### src/rtl/multi_debouncer_pkg.sv
// Shared types and helpers for the multi-channel debouncer.
// Optional long-press detection is enabled with MULTI_DEBOUNCER_LONG_PRESS_EN.
package multi_debouncer_pkg;

    typedef enum logic [1:0] {
        RELEASED     = 2'd0,
        PUSH_WAIT    = 2'd1,
        PUSHED       = 2'd2,
        RELEASE_WAIT = 2'd3
    } state_t;

    localparam int unsigned US_PER_S = 1_000_000;
    localparam int unsigned MS_PER_S = 1_000;

    // Divide first so large clock rates do not overflow 32 bits.
    function automatic int unsigned cycles_for(input int unsigned clk_hz,
                                               input int unsigned units_per_s,
                                               input int unsigned amount);
        return (clk_hz / units_per_s) * amount;
    endfunction

endpackage

### src/rtl/debounce_ch.sv
// One debouncer channel: press/release FSM, stable-time counter, registered outputs.
// Hold counter and long-press pulse exist only with MULTI_DEBOUNCER_LONG_PRESS_EN.
module debounce_ch
    import multi_debouncer_pkg::*;
#(
    parameter int unsigned CNT_MAX  = 8,
    parameter int unsigned LONG_MAX = 1000
) (
    input  logic clk,
    input  logic n_rst,
    input  logic i_btn,
    output logic o_level,
    output logic o_press,
    output logic o_release,
    output logic o_long
);

    localparam int unsigned      CNT_W    = $clog2(CNT_MAX + 1);
    localparam logic [CNT_W-1:0] CNT_LAST = CNT_W'(CNT_MAX - 1);

    if (LONG_MAX < 1) begin : g_long_chk
        $error("debounce_ch: LONG_MAX must be at least 1");
    end

    state_t           r_state;
    logic [CNT_W-1:0] r_cnt;
    logic             r_level;
    logic             r_press;
    logic             r_release;
    logic             w_enter_pushed;

    assign w_enter_pushed = (r_state == PUSH_WAIT) && i_btn && (r_cnt == CNT_LAST);

    always_ff @(posedge clk or negedge n_rst) begin
        if (!n_rst) begin
            r_state   <= RELEASED;
            r_cnt     <= '0;
            r_level   <= 1'b0;
            r_press   <= 1'b0;
            r_release <= 1'b0;
        end else begin
            r_press   <= 1'b0;
            r_release <= 1'b0;
            case (r_state)
                RELEASED: begin
                    if (i_btn) begin
                        r_state <= PUSH_WAIT;
                        r_cnt   <= '0;
                    end
                end
                PUSH_WAIT: begin
                    if (!i_btn) begin
                        r_state <= RELEASED;
                        r_cnt   <= '0;
                    end else if (r_cnt == CNT_LAST) begin
                        r_state <= PUSHED;
                        r_cnt   <= '0;
                        r_level <= 1'b1;
                        r_press <= 1'b1;
                    end else begin
                        r_cnt <= r_cnt + CNT_W'(1);
                    end
                end
                PUSHED: begin
                    if (!i_btn) begin
                        r_state <= RELEASE_WAIT;
                        r_cnt   <= '0;
                    end
                end
                RELEASE_WAIT: begin
                    if (i_btn) begin
                        r_state <= PUSHED;
                        r_cnt   <= '0;
                    end else if (r_cnt == CNT_LAST) begin
                        r_state   <= RELEASED;
                        r_cnt     <= '0;
                        r_level   <= 1'b0;
                        r_release <= 1'b1;
                    end else begin
                        r_cnt <= r_cnt + CNT_W'(1);
                    end
                end
                default: begin
                    r_state <= RELEASED;
                    r_cnt   <= '0;
                    r_level <= 1'b0;
                end
            endcase
        end
    end

    assign o_level   = r_level;
    assign o_press   = r_press;
    assign o_release = r_release;

`ifdef MULTI_DEBOUNCER_LONG_PRESS_EN
    localparam int unsigned       HOLD_W    = $clog2(LONG_MAX + 1);
    localparam logic [HOLD_W-1:0] HOLD_MAX  = HOLD_W'(LONG_MAX);
    localparam logic [HOLD_W-1:0] HOLD_LAST = HOLD_W'(LONG_MAX - 1);

    logic [HOLD_W-1:0] r_hold;
    logic              r_long;

    // Only a genuine new press clears the hold count; release bounces keep it.
    always_ff @(posedge clk or negedge n_rst) begin
        if (!n_rst) begin
            r_hold <= '0;
            r_long <= 1'b0;
        end else begin
            r_long <= 1'b0;
            if (w_enter_pushed) begin
                r_hold <= '0;
            end else if (((r_state == PUSHED) || (r_state == RELEASE_WAIT)) &&
                         (r_hold != HOLD_MAX)) begin
                r_hold <= r_hold + HOLD_W'(1);
                if (r_hold == HOLD_LAST) begin
                    r_long <= 1'b1;
                end
            end
        end
    end

    assign o_long = r_long;
`else
    logic w_unused;
    assign w_unused = w_enter_pushed;
    assign o_long   = 1'b0;
`endif

endmodule

### src/rtl/multi_debouncer.sv
// N-channel pushbutton debouncer: 2-FF synchroniser, polarity normalisation, per-channel FSMs.
// Define MULTI_DEBOUNCER_LONG_PRESS_EN to enable the btn_long pulse.
module multi_debouncer
    import multi_debouncer_pkg::*;
#(
    parameter int unsigned       NUM_CH          = 4,
    parameter int unsigned       CLK_FREQ_HZ     = 50_000_000,
    parameter int unsigned       DEBOUNCE_US     = 10_000,
    parameter logic [NUM_CH-1:0] ACTIVE_LOW_MASK = '0,
    parameter int unsigned       LONG_PRESS_MS   = 1_000
) (
    input  logic              clk,
    input  logic              n_rst,
    input  logic [NUM_CH-1:0] btn_raw,
    output logic [NUM_CH-1:0] btn_level,
    output logic [NUM_CH-1:0] btn_press,
    output logic [NUM_CH-1:0] btn_release,
    output logic [NUM_CH-1:0] btn_long
);

    localparam int unsigned CNT_MAX  = cycles_for(CLK_FREQ_HZ, US_PER_S, DEBOUNCE_US);
    localparam int unsigned LONG_MAX = cycles_for(CLK_FREQ_HZ, MS_PER_S, LONG_PRESS_MS);

    if (CNT_MAX < 2) begin : g_cnt_chk
        $error("multi_debouncer: CNT_MAX must be at least 2");
    end

    logic [NUM_CH-1:0] r_sync1;
    logic [NUM_CH-1:0] r_sync2;
    logic [NUM_CH-1:0] w_b;

    // Reset to the idle polarity so every channel sees "not pressed" on reset exit.
    always_ff @(posedge clk or negedge n_rst) begin
        if (!n_rst) begin
            r_sync1 <= ACTIVE_LOW_MASK;
            r_sync2 <= ACTIVE_LOW_MASK;
        end else begin
            r_sync1 <= btn_raw;
            r_sync2 <= r_sync1;
        end
    end

    assign w_b = r_sync2 ^ ACTIVE_LOW_MASK;

    for (genvar i = 0; i < NUM_CH; i++) begin : g_ch
        debounce_ch #(
            .CNT_MAX  (CNT_MAX),
            .LONG_MAX (LONG_MAX)
        ) u_ch (
            .clk       (clk),
            .n_rst     (n_rst),
            .i_btn     (w_b[i]),
            .o_level   (btn_level[i]),
            .o_press   (btn_press[i]),
            .o_release (btn_release[i]),
            .o_long    (btn_long[i])
        );
    end

endmodule

### config.mk
export PLATFORM = ihp-sg13g2
export DESIGN_NAME = multi_debouncer
export DESIGN_NICKNAME = d
export VERILOG_FILES = /design/src/rtl/multi_debouncer_pkg.sv /design/src/rtl/debounce_ch.sv /design/src/rtl/multi_debouncer.sv
export SDC_FILE = /design/constraint.sdc
export NUM_CORES = 1
export LEC_CHECK = 0
export BUFFER_PORTS_ARGS = -buffer_cell sg13g2_buf_2
export CAP_MARGIN = 5
export CORE_MARGIN = 24
export CORE_UTILIZATION = 40
export CTS_BUF_LIST = sg13g2_buf_2
export DETAILED_ROUTE_END_ITERATION = 10
export GPL_TIMING_DRIVEN = 0
export PLACE_DENSITY_LB_ADDON = 0.08
export SLEW_MARGIN = 20
export SYNTH_ARGS = -nofsm -noshare
export SYNTH_HDL_FRONTEND = slang
export SYNTH_SLANG_ARGS = --single-unit
export TNS_END_PERCENT = 1
### constraint.sdc
create_clock -name clk -period 3 [get_ports clk]
set_clock_uncertainty 0.2 [all_clocks]
set_input_delay 0.3 -clock clk [delete_from_list [all_inputs] [get_ports clk]]
set_output_delay 0.3 -clock clk [all_outputs]
set_load 0.02 [all_outputs]
### ihp-sg13g2_excerpts/config.mk
# Excerpt of ihp-sg13g2/config.mk
# A value set with ?= is a default, which the design's own settings replace.
export DONT_USE_CELLS += \
sg13g2_lgcp_1 \
sg13g2_sighold \
sg13g2_slgcp_1 \
sg13g2_dfrbp_2
export IO_PLACER_V ?= Metal2
export IO_PLACER_H ?= Metal3
export MIN_ROUTING_LAYER    ?= Metal2
export MAX_ROUTING_LAYER    ?= Metal5
### ihp-sg13g2_excerpts/tech.lef
# Excerpt of ihp-sg13g2/lef/sg13g2_tech.lef
LAYER Metal2
  TYPE ROUTING ;
  DIRECTION VERTICAL ;
  PITCH 0.48 ;
  WIDTH 0.20 ;
END Metal2
LAYER Metal3
  TYPE ROUTING ;
  DIRECTION HORIZONTAL ;
  PITCH 0.42 ;
  WIDTH 0.20 ;
END Metal3
LAYER Metal4
  TYPE ROUTING ;
  DIRECTION VERTICAL ;
  PITCH 0.48 ;
  WIDTH 0.20 ;
END Metal4
LAYER Metal5
  TYPE ROUTING ;
  DIRECTION HORIZONTAL ;
  PITCH 0.42 ;
  WIDTH 0.20 ;
END Metal5
# Excerpt of ihp-sg13g2/lef/sg13g2_stdcell.lef
SITE CoreSite
  CLASS CORE ;
  SIZE 0.48 BY 3.78 ;
END CoreSite
### ihp-sg13g2_excerpts/setRC.tcl
# Excerpt of ihp-sg13g2/setRC.tcl
# Resistance in kohm and capacitance in pF, per um of wire. Final timing uses extracted values instead.
set_layer_rc -layer Metal2 -resistance 2.53519E-03 -capacitance 1.69121E-04
set_layer_rc -layer Metal3 -resistance 1.54329E-03 -capacitance 1.82832E-04
set_layer_rc -layer Metal4 -resistance 6.31424E-04 -capacitance 1.66454E-04
set_layer_rc -layer Metal5 -resistance 6.84051E-04 -capacitance 8.57431E-05
set_wire_rc -signal -resistance 2.07259E-03 -capacitance 1.73072E-04
set_wire_rc -clock -resistance 2.48603E-03 -capacitance 1.44812E-04
### ihp-sg13g2_excerpts/cells.lib
/* An excerpt, not the whole library; the values are those that the flow read. Cells: for some kinds
   of gate, the type with the most instances after synthesis of the first run. It also covers part
   of the worst setup path after synthesis of the first run. Some of that path's arcs have their
   delay table, with only the index points near the path's slews and loads. The other tables are
   samples, cut to their first index points. Everything else is left out. */
/* ihp-sg13g2/lib/sg13g2_stdcell_typ_1p20V_25C.lib */
library (sg13g2_stdcell_typ_1p20V_25C) {
  delay_model : table_lookup;
  capacitive_load_unit (1,pf);
  leakage_power_unit : "1pW";
  time_unit : "1ns";
  voltage_unit : "1V";
  nom_temperature : 25;
  nom_voltage : 1.2;
  operating_conditions (sg13g2_stdcell_typ_1p20V_25C) {
    process : 1;
    temperature : 25;
    voltage : 1.2;
  }
  power_lut_template (POWER_7x7ds1) {
    variable_1 : input_transition_time;
    variable_2 : total_output_net_capacitance;
  }
  lu_table_template (TIMING_DELAY_7x7ds1) {
    variable_1 : input_net_transition;
    variable_2 : total_output_net_capacitance;
  }
  power_lut_template (passive_POWER_7x1ds1) {
    variable_1 : input_transition_time;
  }
  cell (sg13g2_and4_1) {
    area : 14.5152;
    pin (X) {
      direction : "output";
      function : "(A*B*C*D)";
      timing () {
        related_pin : "C";
        timing_sense : positive_unate;
        timing_type : combinational;
        cell_rise (TIMING_DELAY_7x7ds1) {
          index_1 ("0.0966, 0.174, 0.3294, 0.6408");
          index_2 ("0.001, 0.0234");
          values ( \
            "0.163985, 0.247489", \
            "0.185561, 0.270213", \
            "0.219531, 0.307341", \
            "0.270197, 0.363509" \
          );
        }
      }
    }
    pin (A) {
      direction : "input";
      capacitance : 0.00236977;
    }
    pin (B) {
      direction : "input";
      capacitance : 0.00249579;
    }
    pin (C) {
      direction : "input";
      capacitance : 0.00249119;
    }
    pin (D) {
      direction : "input";
      capacitance : 0.00249915;
    }
  }
  cell (sg13g2_buf_1) {
    area : 7.2576;
    cell_leakage_power : 110.317;
    pin (X) {
      direction : "output";
      function : "A";
    }
    pin (A) {
      direction : "input";
      capacitance : 0.00226339;
    }
  }
  cell (sg13g2_buf_4) {
    area : 14.5152;
    pin (X) {
      direction : "output";
      function : "A";
      timing () {
        related_pin : "A";
        timing_sense : positive_unate;
        timing_type : combinational;
        cell_fall (TIMING_DELAY_7x7ds1) {
          index_1 ("0.0186, 0.0966");
          index_2 ("0.001, 0.0936");
          values ( \
            "0.0624446, 0.126646", \
            "0.0998451, 0.165055" \
          );
        }
      }
    }
    pin (A) {
      direction : "input";
      capacitance : 0.00370215;
    }
  }
  cell (sg13g2_dfrbpq_1) {
    area : 48.9888;
    cell_leakage_power : 510.516;
    pin (Q) {
      direction : "output";
      function : "IQ";
      timing () {
        related_pin : "CLK";
        timing_sense : non_unate;
        timing_type : rising_edge;
        cell_rise (TIMING_DELAY_7x7ds1) {
          index_1 ("0.0186, 0.0966");
          index_2 ("0.001, 0.0234, 0.039");
          values ( \
            "0.156312, 0.221556, 0.264872", \
            "0.193883, 0.259702, 0.303134" \
          );
        }
      }
    }
    pin (CLK) {
      direction : "input";
      capacitance : 0.00276968;
      internal_power () {
        rise_power (passive_POWER_7x1ds1) {
          index_1 ("0.0186, 0.0966, 0.174");
          values ( \
            "0.0110468, 0.0106605, 0.0106869" \
          );
        }
      }
    }
    pin (D) {
      direction : "input";
      capacitance : 0.00141962;
    }
    pin (RESET_B) {
      direction : "input";
      capacitance : 0.00508666;
    }
    ff (IQ,IQN) {
      clear : "RESET_B'";
      clocked_on : "CLK";
      next_state : "D";
    }
  }
  cell (sg13g2_nand2_1) {
    area : 7.2576;
    cell_leakage_power : 81.2456;
    pin (Y) {
      direction : "output";
      function : "!(A*B)";
    }
    pin (A) {
      direction : "input";
      capacitance : 0.00288593;
    }
    pin (B) {
      direction : "input";
      capacitance : 0.00297812;
    }
  }
  cell (sg13g2_nand3_1) {
    area : 9.072;
    pin (Y) {
      direction : "output";
      function : "!(A*B*C)";
      timing () {
        related_pin : "C";
        timing_sense : negative_unate;
        timing_type : combinational;
        cell_rise (TIMING_DELAY_7x7ds1) {
          index_1 ("0.0186, 0.0966");
          index_2 ("0.001, 0.0234");
          values ( \
            "0.0313866, 0.0958941", \
            "0.0617536, 0.139592" \
          );
        }
      }
    }
    pin (A) {
      direction : "input";
      capacitance : 0.00287977;
    }
    pin (B) {
      direction : "input";
      capacitance : 0.00300949;
    }
    pin (C) {
      direction : "input";
      capacitance : 0.00297917;
    }
  }
  cell (sg13g2_nand4_1) {
    area : 10.8864;
    pin (Y) {
      direction : "output";
      function : "!(A*B*C*D)";
      timing () {
        related_pin : "C";
        timing_sense : negative_unate;
        timing_type : combinational;
        cell_fall (TIMING_DELAY_7x7ds1) {
          index_1 ("0.0186, 0.0966, 0.174");
          index_2 ("0.001, 0.0234, 0.039");
          values ( \
            "0.0791897, 0.257114, 0.379621", \
            "0.10484, 0.287102, 0.410026", \
            "0.122763, 0.31317, 0.436788" \
          );
        }
      }
    }
    pin (A) {
      direction : "input";
      capacitance : 0.00287103;
    }
    pin (B) {
      direction : "input";
      capacitance : 0.00301034;
    }
    pin (C) {
      direction : "input";
      capacitance : 0.00302907;
    }
    pin (D) {
      direction : "input";
      capacitance : 0.00299934;
    }
  }
  cell (sg13g2_nor2_1) {
    area : 7.2576;
    cell_leakage_power : 82.9235;
    pin (Y) {
      direction : "output";
      function : "!(A+B)";
    }
    pin (A) {
      direction : "input";
      capacitance : 0.00304068;
    }
    pin (B) {
      direction : "input";
      capacitance : 0.00291906;
    }
  }
  cell (sg13g2_nor4_2) {
    area : 21.7728;
    pin (Y) {
      direction : "output";
      function : "!(A+B+C+D)";
      timing () {
        related_pin : "A";
        timing_sense : negative_unate;
        timing_type : combinational;
        cell_rise (TIMING_DELAY_7x7ds1) {
          index_1 ("0.0186, 0.0966");
          index_2 ("0.001, 0.0468");
          values ( \
            "0.111204, 0.386114", \
            "0.13666, 0.41212" \
          );
        }
      }
    }
    pin (A) {
      direction : "input";
      capacitance : 0.00575888;
    }
    pin (B) {
      direction : "input";
      capacitance : 0.00571716;
    }
    pin (C) {
      direction : "input";
      capacitance : 0.00567206;
    }
    pin (D) {
      direction : "input";
      capacitance : 0.00553397;
    }
  }
  cell (sg13g2_o21ai_1) {
    area : 9.072;
    cell_leakage_power : 126.64;
    pin (Y) {
      direction : "output";
      function : "!((A1+A2)*B1)";
      internal_power () {
        related_pin : "B1";
        rise_power (POWER_7x7ds1) {
          index_1 ("0.0186, 0.0966, 0.174");
          index_2 ("0.001, 0.0234, 0.039");
          values ( \
            "0.00172614, 0.00224959, 0.00224182", \
            "0.00156982, 0.00200902, 0.00204874", \
            "0.00172095, 0.00186158, 0.00200056" \
          );
        }
      }
    }
    pin (A1) {
      direction : "input";
      capacitance : 0.00337155;
    }
    pin (A2) {
      direction : "input";
      capacitance : 0.0033406;
    }
    pin (B1) {
      direction : "input";
      capacitance : 0.00320963;
    }
  }
}
# Word level (Yosys, flattened, before mapping)
# Cells that the tools add are included.
# word_totals
regBits,104
latch_bits,0
mem_bits_rw,0
rom_bits,0
in_bits,6
memories,0
# classes
addsub,4
n_mul,0
n_div,0
n_lt_le_gt_ge,0
eq_ne,48
shift,0
mux,92
bitwise,0
n_reduce_logical,20
# op_table
operator,n
19-bit two-way mux,20
19-bit case mux with 4 select lines,4
"19-bit by 1-bit adder with 19-bit output, second input constant",4
"19-bit equality test, second input constant",4
2-bit two-way mux,24
"2-bit != test, second input constant",20
1-bit two-way mux,36
2-bit case mux with 4 select lines,4
5-bit AND reduction,4
"2-bit equality test, second input constant",8
4-bit AND reduction,4
"3-bit by 2-bit != test with 1-bit output, second input constant",4
"3-bit != test, second input constant",4
"2-bit by 1-bit equality test with 1-bit output, second input constant",4
2-bit logical NOT,4
"2-bit by 1-bit != test with 1-bit output, second input constant",4
1-bit case mux with 2 select lines,4
2-bit AND reduction,4
2-bit nonzero test,4

# Longest topological paths before layout
# Gate-level depths: netlist of the first run.
# logic_depth
depth_word,4
mapped_depth,8

# Hierarchy
# Synthesis of the first run repeated with hierarchy kept, for this count alone.
# hier_totals
hier_cells,619
area_unflattened_um2,9889.8
# by_module_without_submodules
module,n_inst,cells_each,area_per_inst_um2,seq_area_each_um2
debounce_ch at g_ch[0].u_ch ...,2,161,2429.3,1175.7
debounce_ch at g_ch[1].u_ch,1,144,2320.5,1175.7
debounce_ch at g_ch[3].u_ch,1,145,2318.8,1175.7
multi_debouncer,1,8,391.9,391.9

# Worst setup path before layout of the first run
# OpenSTA, ideal clock, no wires.
# synth_timing
path_type,reg2reg
from,register g_ch[1].u_ch.r_cnt[2]
to,register g_ch[1].u_ch.r_cnt[18]
arrival_time_ps,1067
t_required_ps,2679
path_slack_ps,1612
path_stages_with_launch,7
path_buffers,1
cell_sequence,dfrbpq_1 -> nand4_1 -> buf_4 -> nor4_2 -> and4_1 -> nand4_1 -> nand3_1
# synth_via
elab_chain_cells,4
word_cells_on_any_way,6
# synth_rtl
item,line_no,rtl
"start, declared",debounce_ch.sv:26,logic [CNT_W-1:0] r_cnt;
"start signal, assigned",debounce_ch.sv:61,r_cnt <= r_cnt + CNT_W'(1);
"start signal, assigned",debounce_ch.sv:80,r_cnt <= r_cnt + CNT_W'(1);
19-bit by 1-bit adder with 19-bit output / 19-bit equality test (equally long branches),-,
19-bit two-way mux (*),"debounce_ch.sv:55, debounce_ch.sv:74",
19-bit two-way mux (on tied branches),"debounce_ch.sv:71, debounce_ch.sv:52",
19-bit case mux with 4 select lines (*),debounce_ch.sv:44,case (r_state)
# Every way passes the cells marked *; elsewhere a longest branch is shown, timed or not.
# A chain may end at the register's enable or synchronous reset.

# Final worst setup path of the first run
# layout_timing
from,register g_ch[1].u_ch.r_cnt[1]
to,register g_ch[1].u_ch.r_cnt[18]
# Same word-level chain as after synthesis.

# Cells and area after synthesis of the first run, for the excerpt's cell types
# synth_cells_by_type
lib_cell,n,area_um2
dfrbpq_1,104,5094.8
o21ai_1,88,798.3
nand2_1,70,508.0
buf_1,52,377.4
nand3_1,40,362.9
nor2_1,34,246.8
nand4_1,31,337.5
nor4_2,8,174.2
and4_1,6,87.1
buf_4,2,29.0
other types (24),205,2020.6
total,640,10036.7

# Cell delays on the worst setup path before layout of the first run
# OpenSTA, ideal clock, no wires.
# synth_launch
path_type,reg2reg
launch_clock_arrival_ns,0.0000
# synth_path_arcs
lib_cell,pins,edge_in_out,in_slew_ns,load_cap_pF,arc_delay_ns,out_arrival_ns
dfrbpq_1,CLK->Q,rise->rise,0.0000,0.0150,0.1880,0.1880
nand4_1,C->Y,rise->fall,0.0708,0.0036,0.1169,0.3049
buf_4,A->X,fall->fall,0.0857,0.0347,0.1183,0.4232
nor4_2,A->Y,fall->rise,0.0426,0.0239,0.2566,0.6797
and4_1,C->X,rise->rise,0.2657,0.0062,0.2259,0.9056
nand4_1,C->Y,rise->fall,0.0546,0.0029,0.1060,1.0116
nand3_1,C->Y,fall->rise,0.0758,0.0014,0.0550,1.0666
# synth_capture
arrival_time_ns,1.0666
t_required_ns,2.6787
path_slack_ns,1.6121

==> flow_metrics.env, run 1 <==
export IMPL_core_area_um2=24500
export IMPL_drt_iter0_markers=277
export IMPL_drv_fanout=1
export IMPL_combPwrFrac_pct=4.1
export IMPL_hold_viol_final=0
export IMPL_final_nets=727
export IMPL_drt_first_pass_iters=4
export IMPL_cts_root_buffer="buf_2"
export IMPL_hp_start="r_sync1[1]$_DFF_PN0_"
export IMPL_p_int_mw=2.01
export IMPL_crit_top_cell="nand4_1"
export IMPL_cp_cell_sequence="nand4_1 > buf_4 > buf_1 > nor4_2 > and4_1 > nand4_1 > nand3_1"
export IMPL_drv_slew=0
export IMPL_leakage_nw=899
export IMPL_crit_fanout=8
export IMPL_start_util_pct=40.9
export IMPL_routed_wl_um=16800
export IMPL_port_buffers=17
export IMPL_timing_slew_headroom_pct=85.4
export IMPL_violations="max-fanout violations"
export IMPL_synth_warnings=1
export IMPL_clock_latency_ns=0.36
export IMPL_synth_seq_cells=104
export IMPL_end_kind="flop"
export IMPL_post_route_period_util_pct=58.7
export IMPL_setup_viol=0
export IMPL_h_tree_depth=4
export IMPL_slowest_delay_ns=0.37
export IMPL_ir_drop_v=0.00215
export IMPL_cts_tree="done"
export IMPL_vias=4628
export IMPL_die_h_um=206
export IMPL_die_x_um=206
export IMPL_power_share_clock_pct=17.5
export IMPL_post_cts_setup_buffers=0
export IMPL_viasPerCell=6.37
export IMPL_rsz0062_at_grt="false"
export IMPL_min_period_ns=1.76
export IMPL_cts_made_buffers=17
export IMPL_cts_sinks=104
export IMPL_status="complete, but fails checks"
export IMPL_crit_path_start_kind="flop"
export IMPL_cp_arrival_ns=1.81
export IMPL_setup_slack_ns=1.24
export IMPL_grt_pass1_vias=4650
export IMPL_netSwitchingFraction_pct=15.6
export IMPL_grt_usage_pct=5.53
export IMPL_antenna_left=0
export IMPL_crit_path_top_delay_cell="nor4_2"
export IMPL_timing_fmax_mhz=568
export IMPL_required_ns=3.05
export IMPL_path_delay_family="simple AND/OR/NAND/NOR gates"
export IMPL_rr_endpoint="g_ch[1].u_ch.r_cnt[18]$_DFFE_PN0P_"
export IMPL_antenna_found_initial=0
export IMPL_drc=0
export IMPL_rrSetupSlack_ns=1.24
export IMPL_tapCellCount=0
export IMPL_grt_max_degree=17
export IMPL_switchingPower_mw=0.373
export IMPL_hp_class="flop to flop"
export IMPL_drv_cap=0
export IMPL_overflow=0
export IMPL_worst_pin_slew_ns=0.365
export IMPL_grt_pass1_wl_um=28100
export IMPL_yosys_area_top_type_share_pct=50.8
export IMPL_seqPwrFrac_pct=78.4
export IMPL_ys_types=34
export IMPL_dp_slack_ns=1.27
export IMPL_synth_flop_cell="dfrbpq_1"
export IMPL_synth_seq_area_share_pct=50.8
export IMPL_r2r_cells=7
export IMPL_diodes=0
export IMPL_area_delta_synth_final_pct=7.12
export IMPL_holdPathStages=0
export IMPL_power_density_nw_per_um2=222
export IMPL_drt_wirelength_per_cell_um=23.2
export IMPL_setup_tns_ns=0
export IMPL_clockBufferDepth=2
export IMPL_final_layout_size_suffix_gt1_share_pct=7.98
export IMPL_synth_area_um2=10000
export IMPL_dpl_hpwl_um=12200
export IMPL_fin_util_pct=43.8
export IMPL_rr_startpoint="g_ch[1].u_ch.r_cnt[1]$_DFFE_PN0P_"
export IMPL_p_total_mw=2.39
export IMPL_yosysTopAreaCell="dfrbpq_1"
export IMPL_synth_area_leaders="dfrbpq_1, o21ai_1, nand2_1, buf_1, nand3_1"
export IMPL_syn_inst=640
export IMPL_io_pins=22
export IMPL_place_congestion=0.497
export IMPL_path_buf_inv=2
export IMPL_path_class="flop to flop"
export IMPL_dieArea_um2=42600
export IMPL_fillers=1511
export IMPL_path_clk_slew_ns=0.09
export IMPL_worstHoldEndpoint="r_sync2[1]$_DFF_PN0_"
export IMPL_rows=41
export IMPL_avgSynthCellArea_um2=15.7
[through the flow]
step,instances,hold WS [ns],cell area (um2)
finish,727,0.00312,10800
global route,727,0.00408,10800
CTS,727,0.00625,10800
detailed placement,698,-0.0136,10500
global placement,660,-0.0136,10200
floorplan,643,-0.0164,10100
[flip-flops by register name (all words and copies together), names as in the netlist]
register,cells
g_ch.u_ch.o_level,4
g_ch.u_ch.r_state,8
g_ch.u_ch.r_cnt,76
r_sync1,4
g_ch.u_ch.o_release,4
r_sync2,4
g_ch.u_ch.o_press,4
[cell families after synthesis]
family | count (synthesis) | share of synthesized area, %
simple gates | 268 | 24.8
buf+inv | 98 | 7.07
xor+xnor | 20 | 2.89
other cells | 1 | 0.0723
flops | 104 | 50.8
compound gates | 149 | 14.4
[repair_timing]
item,4_1_cts,5_1_grt
hold buffers,4,0
hold endpoints to repair,4,0
resized for setup,0,0
[worst max-delay path by stage]
stage | startpoint | end | slack [ns] | depth (start not counted)
after CTS | g_ch[1].u_ch.r_cnt[1]$_DFFE_PN0P_ | g_ch[1].u_ch.r_cnt[18]$_DFFE_PN0P_ | 1.23 | 7
final | g_ch[1].u_ch.r_cnt[1]$_DFFE_PN0P_ | g_ch[1].u_ch.r_cnt[18]$_DFFE_PN0P_ | 1.24 | 7
after detailed placement | g_ch[1].u_ch.r_cnt[0]$_DFFE_PN0P_ | g_ch[1].u_ch.r_cnt[18]$_DFFE_PN0P_ | 1.27 | 7
after global placement | n_rst | g_ch[1].u_ch.r_cnt[8]$_DFFE_PN0P_ | 0.87 | 1
after floorplan | g_ch[1].u_ch.r_cnt[2]$_DFFE_PN0P_ | g_ch[1].u_ch.r_cnt[18]$_DFFE_PN0P_ | 1.61 | 6
after global routing | g_ch[1].u_ch.r_cnt[2]$_DFFE_PN0P_ | g_ch[1].u_ch.r_cnt[18]$_DFFE_PN0P_ | 1.08 | 7
[cell type report]
cell class	instances	area [um2]	area share [%]
tie	4	29.0	0.270
multi-input combinational	437	4230	39.3
inverter	35	192	1.79
clock inverter	8	43.5	0.405
buffer	63	517	4.81
timing repair buffer	59	495	4.61
clock buffer	17	154	1.43
sequential	104	5090	47.4
[Yosys cell counts, drive strengths merged (14+ instances only)]
| cell | n |
|---|---|
| a21o | 14 |
| a21oi | 30 |
| a22oi | 16 |
| buf | 63 |
| dfrbpq | 104 |
| inv | 35 |
| nand2 | 70 |
| nand3 | 40 |
| nand4 | 31 |
| nor2 | 36 |
| nor3 | 28 |
| nor4 | 19 |
| o21ai | 88 |
| xor2 | 17 |
[power groups by stage]
stage	logic, mW	registers (mW)	clock network [mW]
after floorplan	0.0488	1.91	0
after global placement	0.0838	1.92	0
after detailed placement	0.0962	1.91	0
after CTS	0.0999	1.87	0.445
after global routing	0.111	1.86	0.496
final	0.0981	1.87	0.418
[metal layers]
layer	global-route usage, %	wire, um	share of wire, %	vias up
Metal2	13.2	8740	52	2121
Metal1	-	-	-	2460
Metal5	0	0	0	-
Metal3	9.30	7860	47	47
Metal4	0	241	1.4	0
[cell usage in the layout, fill, tap and decap left out, types with 2 or more instances in the layout]
| cell type | n |
|---|---|
| buf_4 | 2 |
| a21oi_1 | 29 |
| and4_1 | 6 |
| inv_1 | 42 |
| nor3_1 | 27 |
| dlygate4sd3_1 | 4 |
| nand2b_1 | 10 |
| and2_1 | 12 |
| nand3_1 | 40 |
| a22oi_1 | 16 |
| nor2_2 | 2 |
| nor4_1 | 11 |
| dfrbpq_1 | 104 |
| buf_8 | 2 |
| buf_2 | 41 |
| or4_1 | 2 |
| nor2_1 | 34 |
| nand3b_1 | 3 |
| nor4_2 | 8 |
| nand2_1 | 70 |
| xor2_1 | 17 |
| xnor2_1 | 3 |
| tielo | 4 |
| or2_1 | 8 |
| buf_1 | 90 |
| a21o_1 | 14 |
| o21ai_1 | 88 |
| nand4_1 | 31 |
(Power assumes the default switching activity.)
==> inputs of run 2 (changes only) <==
Clock period 3 ns to 1.7 ns, I/O delays scaled along.
==> run 2 against run 1 <==
  * The run still ends with max-fanout violations unresolved
  * Core utilization rose by 0.39 points
  * Flip-flop and latch count did not move
  * Worst setup slack got worse by 1.1 ns
  * Sequential power rose by 76%
  * Combinational power rose by 81%
  * Final cell count rose by 1.1%
  * Critical path depth fell by 1
  * Sequential share of layout area fell by 0.42 points
  * Non-clock buffer count rose by 8
  * Global-route usage barely moved
  * Cell area rose by 0.89%
  * Routed wire length rose by 0.67%
==> flow_metrics.env, run 2 (synthesis gave the netlist of run 1 again) <==
export IMPL_status="complete, but fails checks"
export IMPL_violations="max-fanout violations"
export IMPL_crit_path_start_kind="flop"
export IMPL_h_tree_depth=4
export IMPL_reg_largest_list="g_ch.u_ch.r_cnt x76, g_ch.u_ch.r_state x8"
export IMPL_overflow=0
export IMPL_grt_usage_pct=5.55
export IMPL_hold_viol_final=0
export IMPL_dp_cells=698
export IMPL_cp_cell_sequence="nand4_1 > buf_2 > nor4_2 > nand4_1 > a21o_1 > a21o_1"
export IMPL_dpl_hpwl_um=12200
export IMPL_path_buf_inv=1
export IMPL_final_layout_size_suffix_gt1_share_pct=8.57
export IMPL_startpoint="g_ch[2].u_ch.r_cnt[1]$_DFFE_PN0P_"
export IMPL_required_ns=1.75
export IMPL_worst_path_stages=6
export IMPL_drc=0
export IMPL_antenna_left=0
export IMPL_tapCellCount=0
export IMPL_timing_fmax_mhz=636
export IMPL_combPwrFrac_pct=4.2
export IMPL_io_pins=22
export IMPL_routed_wl_um=17000
export IMPL_drt_first_pass_iters=4
export IMPL_ir_drop_v=0.00380
export IMPL_cts_made_buffers=17
export IMPL_post_route_period_util_pct=92.4
export IMPL_area_delta_synth_final_pct=8.08
export IMPL_path_class="flop to flop"
export IMPL_layout_common_cells="dfrbpq_1, buf_1, o21ai_1, nand2_1, buf_2"
export IMPL_clock_latency_ns=0.37
export IMPL_path_clk_slew_ns=0.09
export IMPL_cp_arrival_ns=1.62
export IMPL_slowest_delay_ns=0.26
export IMPL_drv_fanout=1
export IMPL_drv_cap=0
export IMPL_regMostFlops="g_ch.u_ch.r_cnt"
export IMPL_clockBufferDepth=2
export IMPL_p_total_mw=4.22
export IMPL_r2r_cells=6
export IMPL_rr_startpoint="g_ch[2].u_ch.r_cnt[1]$_DFFE_PN0P_"
export IMPL_worst_pin_slew_ns=0.306
export IMPL_layout_cells_non_filler=735
export IMPL_crit_fanout=6
export IMPL_final_common_cell="dfrbpq_1"
export IMPL_largest_reg_flops=76
export IMPL_drt_wirelength_per_cell_um=23.1
export IMPL_worst_setup_path_endpoint="g_ch[2].u_ch.r_cnt[14]$_DFFE_PN0P_"
export IMPL_hp_class="flop to flop"
export IMPL_core_area_um2=24500
export IMPL_drv_slew=0
export IMPL_netSwitchingFraction_pct=15.7
export IMPL_dieArea_um2=42600
export IMPL_die_h_um=206
export IMPL_grt_pass1_vias=4653
export IMPL_rr_endpoint="g_ch[2].u_ch.r_cnt[14]$_DFFE_PN0P_"
export IMPL_die_x_um=206
export IMPL_min_period_ns=1.57
export IMPL_diodes=0
export IMPL_port_buffers=17
export IMPL_crit_path_top_delay_cell="nor4_2"
export IMPL_cts_root_buffer="buf_2"
export IMPL_place_congestion=0.497
export IMPL_end_kind="flop"
export IMPL_cts_tree="done"
export IMPL_timing_slew_headroom_pct=87.8
export IMPL_setup_viol=0
export IMPL_grt_pass1_wl_um=28100
export IMPL_final_nets=735
export IMPL_drt_iter0_markers=204
export IMPL_rrSetupSlack_ns=0.13
export IMPL_rows=41
export IMPL_viasPerCell=6.33
export IMPL_leakage_nw=895
export IMPL_grt_max_degree=17
export IMPL_switchingPower_mw=0.662
export IMPL_setup_tns_ns=0
export IMPL_antenna_found_initial=0
export IMPL_power_share_clock_pct=17.5
export IMPL_vias=4655
export IMPL_seqPwrFrac_pct=78.3
export IMPL_cts_sinks=104
export IMPL_start_util_pct=40.9
export IMPL_path_delay_family="simple AND/OR/NAND/NOR gates"
export IMPL_p_int_mw=3.55
export IMPL_power_density_nw_per_um2=389
export IMPL_rsz0062_at_grt="false"
run 2: changes by cell type in the layout (fill, tap and decap cells not counted):
cell and change:
buf_1 +1, nand2_2 +1, buf_2 +4, dlygate4sd3_1 +3
nand2_1 -1
run 2: power by group through the flow:
stage	Sequential (mW)	Clock, mW	Combinational (mW)
finish	3.30	0.739	0.178
floorplan	3.38	0	0.0860
CTS	3.29	0.785	0.176
detailed placement	3.38	0	0.170
global placement	3.39	0	0.148
global route	3.29	0.874	0.201
run 2: through the flow:
stage	hold slack [ns]	util, %	setup slack [ns]	cell area (um2)
3_3_place_gp	-0.0136	41.6	-0.297	10200
5_1_grt	0.00408	44.2	0.00231	10800
6_report	0.00258	44.2	0.129	10800
2_1_floorplan	-0.0164	-	0.312	10100
3_5_place_dp	-0.0136	42.7	-0.0271	10500
4_1_cts	0.00625	43.9	0.00787	10800
run 2: timing repair:
item,in CTS,in global routing
gates resized for setup,0,4
endpoints found under the hold margin,4,3
setup buffers,2,3
setup endpoints to repair,2,12
hold buffers,4,3
pin swaps,1,2
run 2: layout make-up:
cell class,instances,area (um2)
Sequential cell,104,5090
Fill cell,1504,13700
Tie cell,4,29.0
Clock inverter,8,43.5
Clock buffer,17,154
Timing Repair Buffer,67,588
Multi-Input combinational cell,437,4230
Buffer,63,517
Inverter,35,192
run 2: per-layer routing:
| layer | wire [um] | track usage, % | up-vias | share of wire (%) |
|---|---|---|---|---|
| Metal5 | 12 | 0 | - | 0.071 |
| Metal4 | 238 | 0 | 2 | 1.4 |
| Metal3 | 7920 | 9.28 | 44 | 47 |
| Metal2 | 8780 | 13.3 | 2134 | 52 |
| Metal1 | - | - | 2475 | - |
run 2: how the worst min path moves through the flow:
stage                     slack, ns                   end  cells past startpoint                  from
after floorplan               -0.02  r_sync2[0]$_DFF_PN0_                      0  r_sync1[0]$_DFF_PN0_
after global placement        -0.01  r_sync2[3]$_DFF_PN0_                      0  r_sync1[3]$_DFF_PN0_
after detailed placement      -0.01  r_sync2[3]$_DFF_PN0_                      0  r_sync1[3]$_DFF_PN0_
after CTS                     0.006  r_sync2[0]$_DFF_PN0_                      0  r_sync1[0]$_DFF_PN0_
after global routing          0.004  r_sync2[1]$_DFF_PN0_                      0  r_sync1[1]$_DFF_PN0_
final                         0.003  r_sync2[1]$_DFF_PN0_                      0  r_sync1[1]$_DFF_PN0_
==> inputs of run 3 (changes only) <==
--- a/config.mk
+++ b/config.mk
@@ -8,4 +8,5 @@
 export BUFFER_PORTS_ARGS = -buffer_cell sg13g2_buf_2
 export CAP_MARGIN = 5
+export CORE_ASPECT_RATIO = 0.9
 export CORE_MARGIN = 24
 export CORE_UTILIZATION = 40
==> constraint.sdc (replaced) <==
create_clock -name clk -period 1.7 [get_ports clk]
set_clock_uncertainty 0.2 [all_clocks]
set_input_delay 0.34 -clock clk [delete_from_list [all_inputs] [get_ports clk]]
set_output_delay 0.34 -clock clk [all_outputs]
set_load 0.02 [all_outputs]
==> run 3 against run 2 <==
  * The flow still finishes with violations (max-fanout violations)
  * Critical path depth up 1
  * Routed wire length down 0.80%
  * Worst hold slack better by 0.0015 ns
  * Non-clock buffer count down 6
  * Power about the same
  * Critical endpoint is now g_ch[2].u_ch.r_cnt[2]$_DFFE_PN0P_
  * Highest routed layer unchanged
==> flow_metrics.env, run 3 (synthesis gave the netlist of run 1 again) <==
export IMPL_placed_cell_area_um2=10500
export IMPL_dp_cells=697
export IMPL_worst_pin_slew_ns=0.287
export IMPL_min_period_ns=1.57
export IMPL_leakage_nw=898
export IMPL_grt_pass1_vias=4592
export IMPL_dp_slack_ns=-0.0710
export IMPL_grt_max_degree=17
export IMPL_status="complete, but fails checks"
export IMPL_antenna_left=0
export IMPL_wl_metal2_um=8650
export IMPL_final_common_cell="dfrbpq_1"
export IMPL_setup_slack_ns=0.128
export IMPL_metal3_length_um=7720
export IMPL_reg_largest_list="g_ch.u_ch.r_cnt x76, g_ch.u_ch.r_state x8"
export IMPL_diodes=0
export IMPL_layout_common_cells="dfrbpq_1, o21ai_1, buf_1, nand2_1, buf_2"
export IMPL_core_area_um2=24600
export IMPL_layout_cells_non_filler=729
export IMPL_drt_iter0_markers=174
export IMPL_die_h_um=198
export IMPL_drc=0
export IMPL_drv_slew=0
export IMPL_antenna_found_initial=0
export IMPL_rrSetupSlack_ns=0.13
export IMPL_stdcell_area_um2=10800
export IMPL_r2r_cells=7
export IMPL_cts_made_buffers=17
export IMPL_port_buffers=17
export IMPL_largest_reg_flops=76
export IMPL_grt_pass1_wl_um=27600
export IMPL_drt_wirelength_per_cell_um=23.1
export IMPL_post_route_period_util_pct=92.5
export IMPL_regMostFlops="g_ch.u_ch.r_cnt"
export IMPL_wl_metal4_um=436
export IMPL_p_total_mw=4.21
export IMPL_crit_path_start_kind="flop"
export IMPL_place_congestion=0.456
export IMPL_clock_latency_ns=0.36
export IMPL_hold_ws_ns=0.00410
export IMPL_ir_drop_v=0.00361
export IMPL_start_util_pct=40.9
export IMPL_viasPerCell=6.36
export IMPL_tapCellCount=0
export IMPL_path_clk_slew_ns=0.09
export IMPL_power_density_nw_per_um2=390
export IMPL_area_delta_synth_final_pct=7.50
export IMPL_overflow=0
export IMPL_startpoint="g_ch[2].u_ch.r_state[1]$_DFFE_PN0P_"
export IMPL_clockBufferDepth=2
export IMPL_dpl_hpwl_um=12000
export IMPL_setup_viol=0
export IMPL_worst_setup_path_endpoint="g_ch[2].u_ch.r_cnt[2]$_DFFE_PN0P_"
export IMPL_grt_usage_pct=5.41
export IMPL_final_layout_size_suffix_gt1_share_pct=9.19
export IMPL_rr_endpoint="g_ch[2].u_ch.r_cnt[2]$_DFFE_PN0P_"
export IMPL_path_class="flop to flop"
export IMPL_die_x_um=215
export IMPL_vias=4639
export IMPL_dieArea_um2=42600
export IMPL_required_ns=1.73
export IMPL_cts_sinks=104
export IMPL_violations="max-fanout violations"
export IMPL_h_tree_depth=4
export IMPL_crit_fanout=8
export IMPL_cts_tree="done"
export IMPL_cts_root_buffer="buf_2"
export IMPL_rr_startpoint="g_ch[2].u_ch.r_state[1]$_DFFE_PN0P_"
export IMPL_final_nets=729
export IMPL_hp_class="flop to flop"
export IMPL_end_kind="flop"
export IMPL_routed_wl_um=16800
export IMPL_drt_first_pass_iters=4
export IMPL_timing_slew_headroom_pct=88.6
export IMPL_fillers=1501
export IMPL_cp_arrival_ns=1.60
export IMPL_drv_fanout=1
export IMPL_io_pins=22
export IMPL_hold_viol_final=0
export IMPL_timing_fmax_mhz=636
export IMPL_drv_cap=0
export IMPL_rows=39
export IMPL_rsz0062_at_grt="false"
[run 3: worst max-delay path: stages (launching register included)]
cell and delay [ns]:
dfrbpq_1 0.25, xor2_1 0.23, and2_1 0.14, buf_1 0.10, buf_1 0.13, buf_1 0.19, nand3_1 0.12, o21ai_1 0.09
[run 3: final cells by class]
cell class                 instances  area, um2  area share [%]
sequential                       104       5100            47.2
multi-input combinational        437       4240            39.3
tie                                4       29.0           0.269
clock buffer                      17        154            1.43
timing repair buffer              61        519            4.81
buffer                            63        517            4.79
clock inverter                     8       43.5           0.404
inverter                          35        192            1.78
[run 3: worst min path at each step]
stage	startpoint	to	slack, ns	depth (start not counted)
finish	r_sync1[2]$_DFF_PN0_	r_sync2[2]$_DFF_PN0_	0.004	0
CTS	r_sync1[2]$_DFF_PN0_	r_sync2[2]$_DFF_PN0_	0.006	0
global placement	r_sync1[1]$_DFF_PN0_	r_sync2[1]$_DFF_PN0_	-0.02	0
global route	r_sync1[2]$_DFF_PN0_	r_sync2[2]$_DFF_PN0_	0.01	0
detailed placement	r_sync1[2]$_DFF_PN0_	r_sync2[2]$_DFF_PN0_	-0.02	0
floorplan	r_sync1[0]$_DFF_PN0_	r_sync2[0]$_DFF_PN0_	-0.02	0
[run 3: timing repair]
| item | 4_1_cts | 5_1_grt |
|---|---|---|
| setup buffers | 3 | 0 |
| hold buffers | 4 | 0 |
| endpoints found under the hold margin | 4 | 0 |
| gates resized for setup | 0 | 9 |
| gates cloned | 0 | 0 |
| pin swaps | 1 | 4 |
| setup endpoints to repair | 2 | 25 |
[run 3: routing by layer]
layer	track usage, %	part of all wire, %	up-vias
Metal1	-	-	2459
Metal2	12.7	51	2086
Metal3	9.21	46	92
Metal4	0.0207	2.6	2
Metal5	0	0.0059	-
[run 3: where the power goes]
group | total [mW] | switching [mW] | internal, mW
clock network | 0.737 | 0.526 | 0.211
logic | 0.174 | 0.118 | 0.0560
registers | 3.30 | 0.0167 | 3.28
[run 3: through the flow]
stage / util (%) / setup TNS (ns)
after floorplan: - / 0
after global placement: 41.6 / -42.95
after detailed placement: 42.7 / -0.648
after CTS: 43.8 / 0
after global routing: 43.9 / 0
final: 43.9 / 0
